`config.mk`:
```
export PLATFORM = asap7
export DESIGN_NAME = prio_enc_arb
export DESIGN_NICKNAME = d
export VERILOG_FILES = /design/src/rtl/prio_enc_arb.sv
export SDC_FILE = /design/constraint.sdc
export NUM_CORES = 1
export LEC_CHECK = 0
export BUFFER_PORTS_ARGS = -buffer_cell BUFx2_ASAP7_75t_R
export CAP_MARGIN = 25
export CORE_MARGIN = 0.75
export CORE_UTILIZATION = 49
export CORNER = BC
export DETAILED_ROUTE_END_ITERATION = 16
export GPL_TIMING_DRIVEN = 0
export PLACE_DENSITY_LB_ADDON = 0.05
export SLEW_MARGIN = 20
export SYNTH_ARGS = -nofsm -noshare
export SYNTH_HDL_FRONTEND = slang
export SYNTH_SLANG_ARGS = --single-unit
```
`constraint.sdc`:
```
# times in ps, capacitances in fF
create_clock -name clk -period 150 [get_ports clk]
set_input_delay 7.5 -clock clk [delete_from_list [all_inputs] [get_ports clk]]
set_output_delay 7.5 -clock clk [all_outputs]
set_load 0.5 [all_outputs]
```
`src/rtl/prio_enc_arb.sv`:
```
// prio_enc_arb: registered N-way priority encoder/arbiter holding each grant until v & rdy.
// Define PRIO_ENC_ARB_RR_EN to build the round-robin pointer and make the mode input functional.
module prio_enc_arb #(
  parameter  int N = 8,
  localparam int W = ($clog2(N) > 1) ? $clog2(N) : 1
) (
  input  logic         clk,
  input  logic         rst_n,
  input  logic [N-1:0] d,
  input  logic         mode,
  input  logic         rdy,
  output logic [W-1:0] o,
  output logic [N-1:0] gnt,
  output logic         v,
  output logic         multi
);

  typedef enum logic {IDLE, HOLD} state_t;

  state_t       r_state, w_stateNext;
  logic [W-1:0] r_o, w_oNext, w_fixIdx, w_winIdx;
  logic [N-1:0] r_gnt, w_gntNext, w_winOneHot;
  logic         r_multi, w_multiNext, w_multiIn, w_anyReq;

  assign w_anyReq  = |d;
  assign w_multiIn = |(d & (d - N'(1)));

  // Ascending scan: the last set bit seen is the highest index.
  always_comb begin
    w_fixIdx = '0;
    for (int i = 0; i < N; i++) begin
      if (d[i]) w_fixIdx = W'(i);
    end
  end

`ifdef PRIO_ENC_ARB_RR_EN
  logic [W-1:0] r_ptr, w_rrIdx, w_scanIdx;
  logic         w_accept;

  // Scan from lowest to highest priority so the best candidate is written last;
  // wrap-around is modulo N so indices >= N never appear.
  always_comb begin
    w_rrIdx   = '0;
    w_scanIdx = '0;
    for (int k = N; k >= 1; k--) begin
      w_scanIdx = (int'(r_ptr) >= k) ? W'(int'(r_ptr) - k) : W'(int'(r_ptr) + N - k);
      if (d[w_scanIdx]) w_rrIdx = w_scanIdx;
    end
  end

  assign w_winIdx = mode ? w_rrIdx : w_fixIdx;
  assign w_accept = (r_state == HOLD) && rdy;

  always_ff @(posedge clk) begin
    if (!rst_n) begin
      r_ptr <= '0;
    end else if (w_accept && mode) begin
      r_ptr <= r_o;
    end
  end
`else
  logic w_unusedMode;

  assign w_unusedMode = mode;
  assign w_winIdx     = w_fixIdx;
`endif

  assign w_winOneHot = {{(N-1){1'b0}}, 1'b1} << w_winIdx;

  always_comb begin
    w_stateNext = r_state;
    w_oNext     = r_o;
    w_gntNext   = r_gnt;
    w_multiNext = r_multi;
    case (r_state)
      IDLE: begin
        if (w_anyReq) begin
          w_stateNext = HOLD;
          w_oNext     = w_winIdx;
          w_gntNext   = w_winOneHot;
          w_multiNext = w_multiIn;
        end
      end
      HOLD: begin
        // Held values are frozen until accepted; d is ignored here.
        if (rdy) begin
          w_stateNext = IDLE;
          w_oNext     = '0;
          w_gntNext   = '0;
          w_multiNext = 1'b0;
        end
      end
      default: w_stateNext = IDLE;
    endcase
  end

  always_ff @(posedge clk) begin
    if (!rst_n) begin
      r_state <= IDLE;
      r_o     <= '0;
      r_gnt   <= '0;
      r_multi <= 1'b0;
    end else begin
      r_state <= w_stateNext;
      r_o     <= w_oNext;
      r_gnt   <= w_gntNext;
      r_multi <= w_multiNext;
    end
  end

  assign o     = r_o;
  assign gnt   = r_gnt;
  assign v     = (r_state == HOLD);
  assign multi = r_multi;

endmodule

```
Yosys cells after proc, flatten, opt, wreduce, memory -nomap -nowiden
Cells that the tools add are included.
{"block": "totals", "regBits": 13, "latchBits": 0, "ram_bits": 0, "romBits": 0, "in_bits": 12, "elab_cells": 32, "mem_count": 0}
{"block": "op_classes", "addsub": 1, "mul": 0, "div": 0, "n_lt_le_gt_ge": 0, "eq_ne": 2, "shifts": 1, "n_mux": 19, "bitwise": 2, "reduce_logical": 3}
{"operator": "3-bit two-way mux", "count": 7}
{"operator": "8-bit two-way mux", "count": 2}
{"operator": "8-bit case mux with 2 select lines", "count": 1}
{"operator": "8-bit OR reduction", "count": 2}
{"operator": "8-bit AND", "count": 1}
{"operator": "1-bit by 3-bit << shifter with 8-bit output, first input constant", "count": 1}
{"operator": "8-bit by 1-bit subtractor with 8-bit output, second input constant", "count": 1}
{"operator": "3-bit case mux with 2 select lines", "count": 1}
{"operator": "1-bit two-way mux", "count": 5}
{"operator": "2-bit inequality test, second input constant", "count": 2}
{"operator": "1-bit case mux with 2 select lines", "count": 2}
{"operator": "2-bit two-way mux", "count": 1}
{"operator": "2-bit AND reduction", "count": 1}
{"operator": "1-bit inverter", "count": 1}

Logic depth before layout (Yosys ltp)
Gate-level depths: netlist (run 1).
{"block": "depth", "ltp_word": 10, "ltp_mapped": 5}

Worst setup path after synthesis (run 1)
No wires, ideal clock.
{"block": "synth_path", "path_type": "register to register", "start": "reg r_state, in the netlist v", "end": "reg r_multi, in the netlist multi", "setup_time_ps": 9.4, "arrival_ps": 133.5, "required_ps": 140.6, "setup_slack_ps": 7.1, "stages_incl_launch_ff": 6, "path_buffers": 0, "period_less_slack_ps": 142.9, "cell_sequence": "DFFHQNx1 > INVx2 > NOR2x2 > AO21x2 > AND2x4 > AO32x2"}
{"block": "synth_via", "elab_chain_len": 3}
{"element": "start, declared", "line_no": "20", "rtl": "state_t r_state, w_stateNext;"}
{"element": "start signal, assigned", "line_no": "104", "rtl": "r_state <= w_stateNext;"}
{"element": "1-bit inverter"}
{"element": "2-bit inequality test (no source line)"}
{"element": "2-bit AND reduction (no source line)"}
{"element": "end signal, assigned", "line_no": "107", "rtl": "r_multi <= w_multiNext;"}
{"element": "end, declared", "line_no": "23", "rtl": "logic r_multi, w_multiNext, w_multiIn, w_anyReq;"}
Parallel ways exist; a longest one is shown, timed or not.
A chain may end at the register's enable or synchronous reset.

Worst setup path in the final report (run 1)
{"block": "layout_path", "start": "reg r_state, in the netlist v", "end": "reg r_gnt[6], in the netlist gnt[6]"}
{"block": "layout_via", "elab_chain_len": 3}
{"element": "1-bit inverter"}
{"element": "2-bit inequality test (no source line)"}
{"element": "2-bit AND reduction (no source line)"}
{"element": "end signal, assigned", "line_no": "106", "rtl": "r_gnt <= w_gntNext;"}
{"element": "end, declared", "line_no": "22", "rtl": "logic [N-1:0] r_gnt, w_gntNext, w_winOneHot;"}
Parallel ways exist; a longest one is shown, timed or not.

==> metrics, run 1 <==
Internal 0.203 mW; net switching power 0.0736 mW; Rel. slew slack 0.913; setup tns final 0 ps; CTS sink count 13; flops & latches, synth 13; GP Congestion 0.489; Non-Filler Instances 144; delay-heaviest family, CP compound AO/OA/AOI/OAI gates; max-slew violation count 0; syn_area_per_cell 0.122 um2; Final Hold Vio Count 0; Mapped Cells 79; final setup margin 6.47 ps; Core Util, Final 0.688; Post-DP Area 12.2 um2; I/O pin total 25; root buffer cell BUFx2; worst vdd ir 6990 uV; most frequent cells in the layout BUFx2, INVx1, DFFHQNx1, AND2x2; vias in the first global route 838; Placeable Area 18.9 um2; final setup fails 0; worst-path fanout max 8; Top FF cell, synth DFFHQNx1; total power per unit cell area 21300 mW/mm2; FP Rows 16; Final Cell Area 13.0 um2; number of buffers created by CTS 3; largest net degree at the start of global routing 11; Net Sw Frac 0.266; clock share of power 0.284; part of the power in combinational logic 0.210; Buffers on Ports 23; Clock Tree Buf Depth 2; ANT nets after route 0; most common cell after layout, fill and taps aside BUFx2; routed vias/inst 5.65; slowest library cell on the worst path DFFHQNx2; Power, Total 0.277 mW; fin crit period 144 ps; Residual DRC 0; Synth Cell Area 9.62 um2; crit path cell chain INVx2 -> NOR2x2 -> AO21x2 -> AND2x4 -> AO32x2; hold crit path type input pin to register; total gr overflow 0; post-place setup slack -9.28 ps; antenna diode count 0; share of layout cells above drive strength 1 0.518; Pre-antenna DRT Iters 2; DIE AREA 35.2 um2; top-area cell type share of the netlist area 0.394; final period utilization 0.957; Clock Latency Late Sink 30 ps; post-synth top area cell DFFHQNx1; H-tree levels 1; Routed WL 178 um; Worst-path clk slew 18 ps; Seq/Total Area, Yosys 0.394; RSZ-0062 raised after global routing no; first-pass GRT wire length 314 um; Yosys cell types 24; Total Routing Usage GR 0.0711; CP arrival 174 ps; worst hold slack 5.30 ps; Post-Syn Nets 91; Die Y 5.93 um; Synth area leaders DFFHQNx1, INVx1, AO32x2, AND2x2, AO22x1; clk_skew 0.903 ps; pin slew with the least headroom to its limit 27.7 ps; WP data required 180 ps; crit end category register; maxcap violations 0; die width 5.93 um; Largest stage delay, worst path 50 ps; Initial Utilization 0.509; area grow syn2layout 35.1%; placed insts 134; Async SR Flop Fraction 0; Synth Warn # 1; register share of total power 0.506; dpl hpwl 141 um; TritonCTS clock tree built; Total Nets Final 125; startpoint types register; fmax 6.97 GHz; CP Class register to register; DR iter-0 viols 12; Vias 813; Leakage 7.36 nW; drt wl/cell 1.24 um; Worst Path Buf+Inv 1; status finished, final reports clean
routing by layer:
metal / vias to the layer above / routed length (um) / track usage
M1: 340 / - / -
M2: 409 / 64 / 0.134
M3: 43 / 87 / 0.144
M4: 21 / 14 / 0.0308
M5: 0 / 11 / 0.0397
M6: 0 / 0 / 0
M7: - / 0 / 0
synth_stat cells (2+ instances only):
| cell type | n |
|---|---|
| AND2x2 | 6 |
| AO21x1 | 4 |
| AO22x1 | 4 |
| AO32x1 | 2 |
| AO32x2 | 5 |
| DFFHQNx1 | 13 |
| INVx1 | 19 |
| NAND2x1 | 2 |
| NOR2x1 | 4 |
| OA21x2 | 5 |
| OR4x1 | 2 |
cell families (layout without fill, tap and decap cells):
| kind of cell | after synthesis | count (layout) | share of synthesized area |
|---|---|---|---|
| flip-flops | 13 | 13 | 0.394 |
| buffers and inverters | 21 | 54 | 0.100 |
| AO/OA/AOI/OAI | 24 | 24 | 0.289 |
| AND/OR/NAND/NOR | 21 | 21 | 0.217 |
state kept, by name (all words and copies together) (netlist names):
| register | cells |
|---|---|
| multi | 1 |
| v | 1 |
| o | 3 |
| gnt | 8 |
repair_timing:
item | 4_1_cts | 5_1_grt
hold buffers | 4 | 0
setup buffers | 0 | 2
endpoints found under the setup margin | 0 | 5
hold endpoints to repair | 4 | 0
resized for setup | 0 | 1
worst min-delay path, cell delays in order:
cell and delay, ps:
BUFx2 12, AND2x2 15, AO32x1 14
power by group through the flow:
stage               combinational, mW  sequential (mW)  clock (mW)
floorplan                      0.0335            0.144           0
CTS                            0.0566            0.140      0.0804
detailed placement             0.0542            0.145           0
finish                         0.0582            0.140      0.0786
global placement               0.0539            0.145           0
global route                   0.0616            0.140      0.0850
final cells by class:
cell class              count  area, um2
plain buffers               1     0.0729
clock buffers               4      0.292
fillers                   127       5.89
inverters                  20      0.889
multi-input cells          45       4.87
flip-flops and latches     13       3.81
well taps                  32      0.933
repair buffers             29       2.14
final timing paths:
kind / slack, ps / depth (start not counted) / end / start
worst max-delay path: 6 / 5 / gnt[6]$_SDFFE_PN0P_ / v$_SDFF_PN0_
worst min-delay path: 5 / 3 / gnt[7]$_SDFFE_PN0P_ / rst_n
worst max register to register: 6 / 5 / gnt[6]$_SDFFE_PN0P_ / v$_SDFF_PN0_
worst min register to register: 46 / 2 / multi$_SDFFE_PN0P_ / multi$_SDFFE_PN0P_
No activity file was read; power rests on OpenSTA's default activity.
==> run 2, diff against run 1 <==
--- a/config.mk
+++ b/config.mk
@@ -8,11 +8,12 @@
 export BUFFER_PORTS_ARGS = -buffer_cell BUFx2_ASAP7_75t_R
 export CAP_MARGIN = 25
 export CORE_MARGIN = 0.75
-export CORE_UTILIZATION = 49
+export CORE_UTILIZATION = 45
 export CORNER = BC
 export DETAILED_ROUTE_END_ITERATION = 16
 export GPL_TIMING_DRIVEN = 0
 export PLACE_DENSITY_LB_ADDON = 0.05
+export RECOVER_POWER = 50
 export SLEW_MARGIN = 20
 export SYNTH_ARGS = -nofsm -noshare
 export SYNTH_HDL_FRONTEND = slang
==> constraint.sdc (replaced) <==
# times in ps, capacitances in fF
create_clock -name clk -period 120 [get_ports clk]
set_input_delay 6 -clock clk [delete_from_list [all_inputs] [get_ports clk]]
set_output_delay 6 -clock clk [all_outputs]
set_load 0.5 [all_outputs]
==> run 2 against run 1 <==
Net effect: the flow now finishes with violations (setup timing); sequential share of layout area is 1.1 points lower; die area increased by 6.6%; sequential power grew 25%; routed wire length is 3.4% higher; combinational power up 31%; final area is 3.8% higher.
==> metrics, run 2 (synthesis results as in run 1) <==
number of buffers created by CTS 3 (unchanged); root buffer cell BUFx2; worst hold slack 2.65 ps (-2.64 ps); WHS Endpoint gnt[6]$_SDFFE_PN0P_; status finished, violations left; Critical R2R Launch v$_SDFF_PN0_; Total Routing Usage GR 0.0670 (-0.00412); Non-Filler Instances 147 (+2.1%); Core Util, Final 0.681 (-0.00739); vias in the first global route 828 (-1.2%); WP data required 150 ps (-31 ps); total power per unit cell area 25800 mW/mm2 (+21%); final setup margin -17.2 ps (-23.6 ps); placed insts 134 (unchanged); Worst-path clk slew 18 ps (about the same); hold path startpoint d[7]; Vias 835 (+2.7%); R2R Path End multi$_SDFFE_PN0P_; Power, Total 0.349 mW (+26%); setup tns final -156 ps (-156 ps); Clock Latency Late Sink 30 ps (about the same); DR iter-0 viols 13 (+1); dpl hpwl 141 um (-0.57%); CTS sink count 13 (unchanged); H-tree levels 1 (unchanged); RSZ-0062 raised after global routing yes; Total Nets Final 128 (+2.4%); pin slew with the least headroom to its limit 29.2 ps (+1.49 ps); startpoint types register; Clock Tree Buf Depth 2 (unchanged); GP Congestion 0.495 (+1.3%); failing checks setup timing; I/O pin total 25 (unchanged); hold crit path type input pin to register; CP Class register to register; FP Rows 16 (unchanged); largest net degree at the start of global routing 11 (unchanged); Buffers on Ports 23 (unchanged); die width 6.12 um (+3.3%); Routed WL 184 um (+3.4%); Final Cell Area 13.5 um2 (+3.8%); Final Hold Vio Count 0 (unchanged); TritonCTS clock tree built; Placeable Area 19.8 um2 (+4.9%); Rel. slew slack 0.909 (-0.00466); fmax 7.29 GHz (+4.6%); R2R Setup Slk -17 ps (-24 ps); maxcap violations 0 (unchanged); fin crit period 137 ps (-6.37 ps); post-place setup slack -37.7 ps (-28.5 ps); most frequent cells in the layout BUFx2, INVx1, DFFHQNx1, AND2x2; DIE AREA 37.5 um2 (+6.6%); final setup fails 12 (+12); max-slew violation count 0 (unchanged); antenna diode count 0 (unchanged); clk_skew 1.50 ps (+0.602 ps); worst-path fanout max 7 (-1); Post-DP Area 12.2 um2 (unchanged); area grow syn2layout 40.3%; drt wl/cell 1.25 um (+1.3%); Hold Path Stages 3 (unchanged); routed vias/inst 5.68 (+0.61%); Die Y 6.12 um (+3.3%); Leakage 7.79 nW (+5.8%); Largest register FFs 8 (unchanged); ANT nets after route 0 (unchanged); CP arrival 167 ps (-7 ps); worst vdd ir 8700 uV (+24%); crit end category register; Initial Utilization 0.485 (-0.0240); final period utilization 1.14 (+0.186); share of layout cells above drive strength 1 0.539 (+0.0213); r2r worst-path depth 5 (unchanged); first-pass GRT wire length 311 um (-0.96%); Residual DRC 0 (unchanged); Pre-antenna DRT Iters 2 (unchanged); total gr overflow 0 (unchanged); most common cell after layout, fill and taps aside BUFx2
## run 2: worst max-delay path by stage
stage,start,end,slack (ps),depth (start not counted)
final,v$_SDFF_PN0_,multi$_SDFFE_PN0P_,-17,5
after global routing,v$_SDFF_PN0_,multi$_SDFFE_PN0P_,-22,5
after CTS,v$_SDFF_PN0_,multi$_SDFFE_PN0P_,-19,5
after detailed placement,d[6],gnt[2]$_SDFFE_PN0P_,-38,6
after global placement,d[6],gnt[2]$_SDFFE_PN0P_,-38,6
after floorplan,v$_SDFF_PN0_,gnt[2]$_SDFFE_PN0P_,-23,5
## run 2: routing by layer
layer	wire length [um]	track usage	vias up
M7	0	0	-
M6	0	0	0
M5	6	0.0223	0
M4	20	0.0334	14
M3	88	0.140	53
M2	69	0.132	422
M1	-	-	346
## run 2: cell type report
class                   count  area (um2)
plain buffers               1      0.0729
flip-flops and latches     13        3.81
multi-input cells          45        5.04
inverters                  20       0.889
clock buffers               4       0.292
repair buffers             32        2.46
well taps                  32       0.933
fillers                   121        6.33
## run 2: power by group
group	switching, mW	internal, mW
registers	0.00309	0.172
logic	0.0362	0.0400
clock network	0.0534	0.0444
total	0.0927	0.256
## run 2: repair_timing
action	CTS	global route
pin swaps	5	7
hold buffers	3	1
setup buffers	3	2
resized for setup	1	2
endpoints found under the hold margin	4	1
endpoints found under the setup margin	12	12
## run 2: worst max-delay path, stage by stage (launching register included)
cell and delay, ps:
DFFHQNx2 49, INVx2 12, NOR2x2 8, AO21x2 24
AND2x4 18, AO32x2 25
==> run 3, diff against run 2 <==
--- a/config.mk
+++ b/config.mk
@@ -12,8 +12,9 @@
 export CORNER = BC
 export DETAILED_ROUTE_END_ITERATION = 16
 export GPL_TIMING_DRIVEN = 0
-export PLACE_DENSITY_LB_ADDON = 0.05
+export PLACE_DENSITY = 0.76
 export RECOVER_POWER = 50
+export SKIP_LAST_GASP = 1
 export SLEW_MARGIN = 20
 export SYNTH_ARGS = -nofsm -noshare
 export SYNTH_HDL_FRONTEND = slang
==> constraint.sdc (replaced) <==
# times in ps, capacitances in fF
create_clock -name clk -period 120 [get_ports clk]
set_input_delay 6 -clock clk [delete_from_list [all_inputs] [get_ports clk]]
set_output_delay 6 -clock clk [all_outputs]
set_load 1 [all_outputs]
==> run 3 against run 2 <==
Net effect: global-route usage rose by 0.060 points; die area did not move; non-clock buffer count fell by 4; routed wire length fell by 2.2%; largest cell class unchanged; critical endpoint is now gnt[3]$_SDFFE_PN0P_; cell count fell by 2.7%; clock power rose by 1%; the flow finishes with violations (hold timing, setup timing).
==> metrics, run 3 (synthesis results as in run 1) <==
final period utilization 1.16 (+0.0166); H-tree levels 1 (unchanged); clk_skew 1.02 ps (-0.490 ps); CP arrival 170 ps (+3 ps); FP Rows 16 (unchanged); crit path cell chain INVx2 -> NOR2x2 -> AO21x2 -> AND2x4 -> AO32x2; RSZ-0062 raised after global routing yes; cts hold-fix bufs 3 (unchanged); failing checks hold timing, setup timing; delay-heaviest family, CP compound AO/OA/AOI/OAI gates; DIE AREA 37.5 um2 (unchanged); fillcell total 113 (-6.6%); Core Util, Final 0.652 (-0.0287); crit end category register; post-place setup slack -36.2 ps (+1.55 ps); Total Routing Usage GR 0.0676 (+0.000596); maxcap violations 0 (unchanged); root buffer cell BUFx2; vias in the first global route 797 (-3.7%); Residual DRC 0 (unchanged); slowest library cell on the worst path DFFHQNx2; number of buffers created by CTS 3 (unchanged); Routed WL 180 um (-2.2%); share of layout cells above drive strength 1 0.514 (-0.0256); worst vdd ir 8230 uV (-5.4%); dpl hpwl 147 um (+4.7%); fmax 7.19 GHz (-1.4%); largest net degree at the start of global routing 11 (unchanged); Largest stage delay, worst path 48 ps (about the same); DR iter-0 viols 16 (+3); max-slew violation count 0 (unchanged); I/O pin total 25 (unchanged); CTS sink count 13 (unchanged); startpoint types register; Total Nets Final 124 (-3.1%); status finished, violations left; total gr overflow 0 (unchanged); routed vias/inst 5.49 (-3.4%); first-pass GRT wire length 306 um (-1.6%); Worst Path Buf+Inv 1 (unchanged); Power, Total 0.348 mW (-0.29%); Rel. slew slack 0.914 (+0.00563); Clock Latency Late Sink 30 ps (about the same); drt wl/cell 1.26 um (+0.56%); Pre-antenna DRT Iters 3 (+1); pin slew with the least headroom to its limit 27.4 ps (-1.80 ps); Die Y 6.12 um (unchanged); die width 6.12 um (unchanged); most frequent cells in the layout BUFx2, INVx1, DFFHQNx1, AND2x2; Buffers on Ports 23 (unchanged); final setup fails 10 (-2); TritonCTS clock tree built; CP Class register to register; WP data required 150 ps (about the same); fin crit period 139 ps (+1.99 ps); Initial Utilization 0.485 (unchanged); final setup margin -19.2 ps (-1.99 ps); Placeable Area 19.8 um2 (unchanged); hold crit path type input pin to register; GP Congestion 0.484 (-2.2%); Leakage 7.32 nW (-6.0%); Vias 785 (-6.0%); Clock Tree Buf Depth 2 (unchanged); worst hold slack -7.99 ps (-10.6 ps); most common cell after layout, fill and taps aside BUFx2; total power per unit cell area 26900 mW/mm2 (+4.1%); Worst-path clk slew 18 ps (about the same); Final Hold Vio Count 1 (+1); Largest register FFs 8 (unchanged); ANT nets after route 0 (unchanged); area grow syn2layout 34.4%; worst-path fanout max 8 (+1); antenna diode count 0 (unchanged)
==> run 3: stage by stage <==
step	setup TNS, ps	cell area, um2	cells
floorplan	-213	9.62	79
global placement	-331	12.2	134
detailed placement	-347	12.2	134
CTS	-143	12.9	143
global route	-183	12.9	143
finish	-140	12.9	143
==> run 3: final cells by class <==
cell class,count,area [um2],share of cell area
Timing Repair Buffer,28,2.07,0.160
Clock buffer,4,0.292,0.0225
Multi-Input combinational cell,45,4.87,0.377
Tap cell,32,0.933,0.0722
Inverter,20,0.889,0.0688
Buffer,1,0.0729,0.00564
Sequential cell,13,3.81,0.294
==> run 3: repair_timing <==
| action | 4_1_cts | 5_1_grt |
|---|---|---|
| pin swaps | 2 | 5 |
| endpoints found under the hold margin | 4 | 1 |
| resized for setup | 1 | 0 |
| setup endpoints to repair | 12 | 12 |
| setup buffers | 2 | 0 |
==> run 3: power breakdown <==
part           switching, mW  internal, mW  total, mW
sequential           0.00308         0.172      0.175
combinational         0.0363        0.0376     0.0739
clock                 0.0547        0.0444     0.0990
total                 0.0941         0.253      0.348
==> run 3: per-layer routing <==
layer  track usage  routed length, um  up-vias
M6               0                  0        0
M1               -                  -      338
M7               0                  0        -
M2           0.124                 64      386
M4          0.0346                 18       17
M3           0.132                 83       44
M5          0.0434                 14        0
==> run 3: final timing paths <==
check	from	end	slack [ps]	cells past startpoint
worst max register to register	v$_SDFF_PN0_	gnt[3]$_SDFFE_PN0P_	-19	5
worst max-delay path	v$_SDFF_PN0_	gnt[3]$_SDFFE_PN0P_	-19	5
worst min-delay path	d[7]	gnt[7]$_SDFFE_PN0P_	-8	2
worst min register to register	gnt[6]$_SDFFE_PN0P_	gnt[6]$_SDFFE_PN0P_	46	2
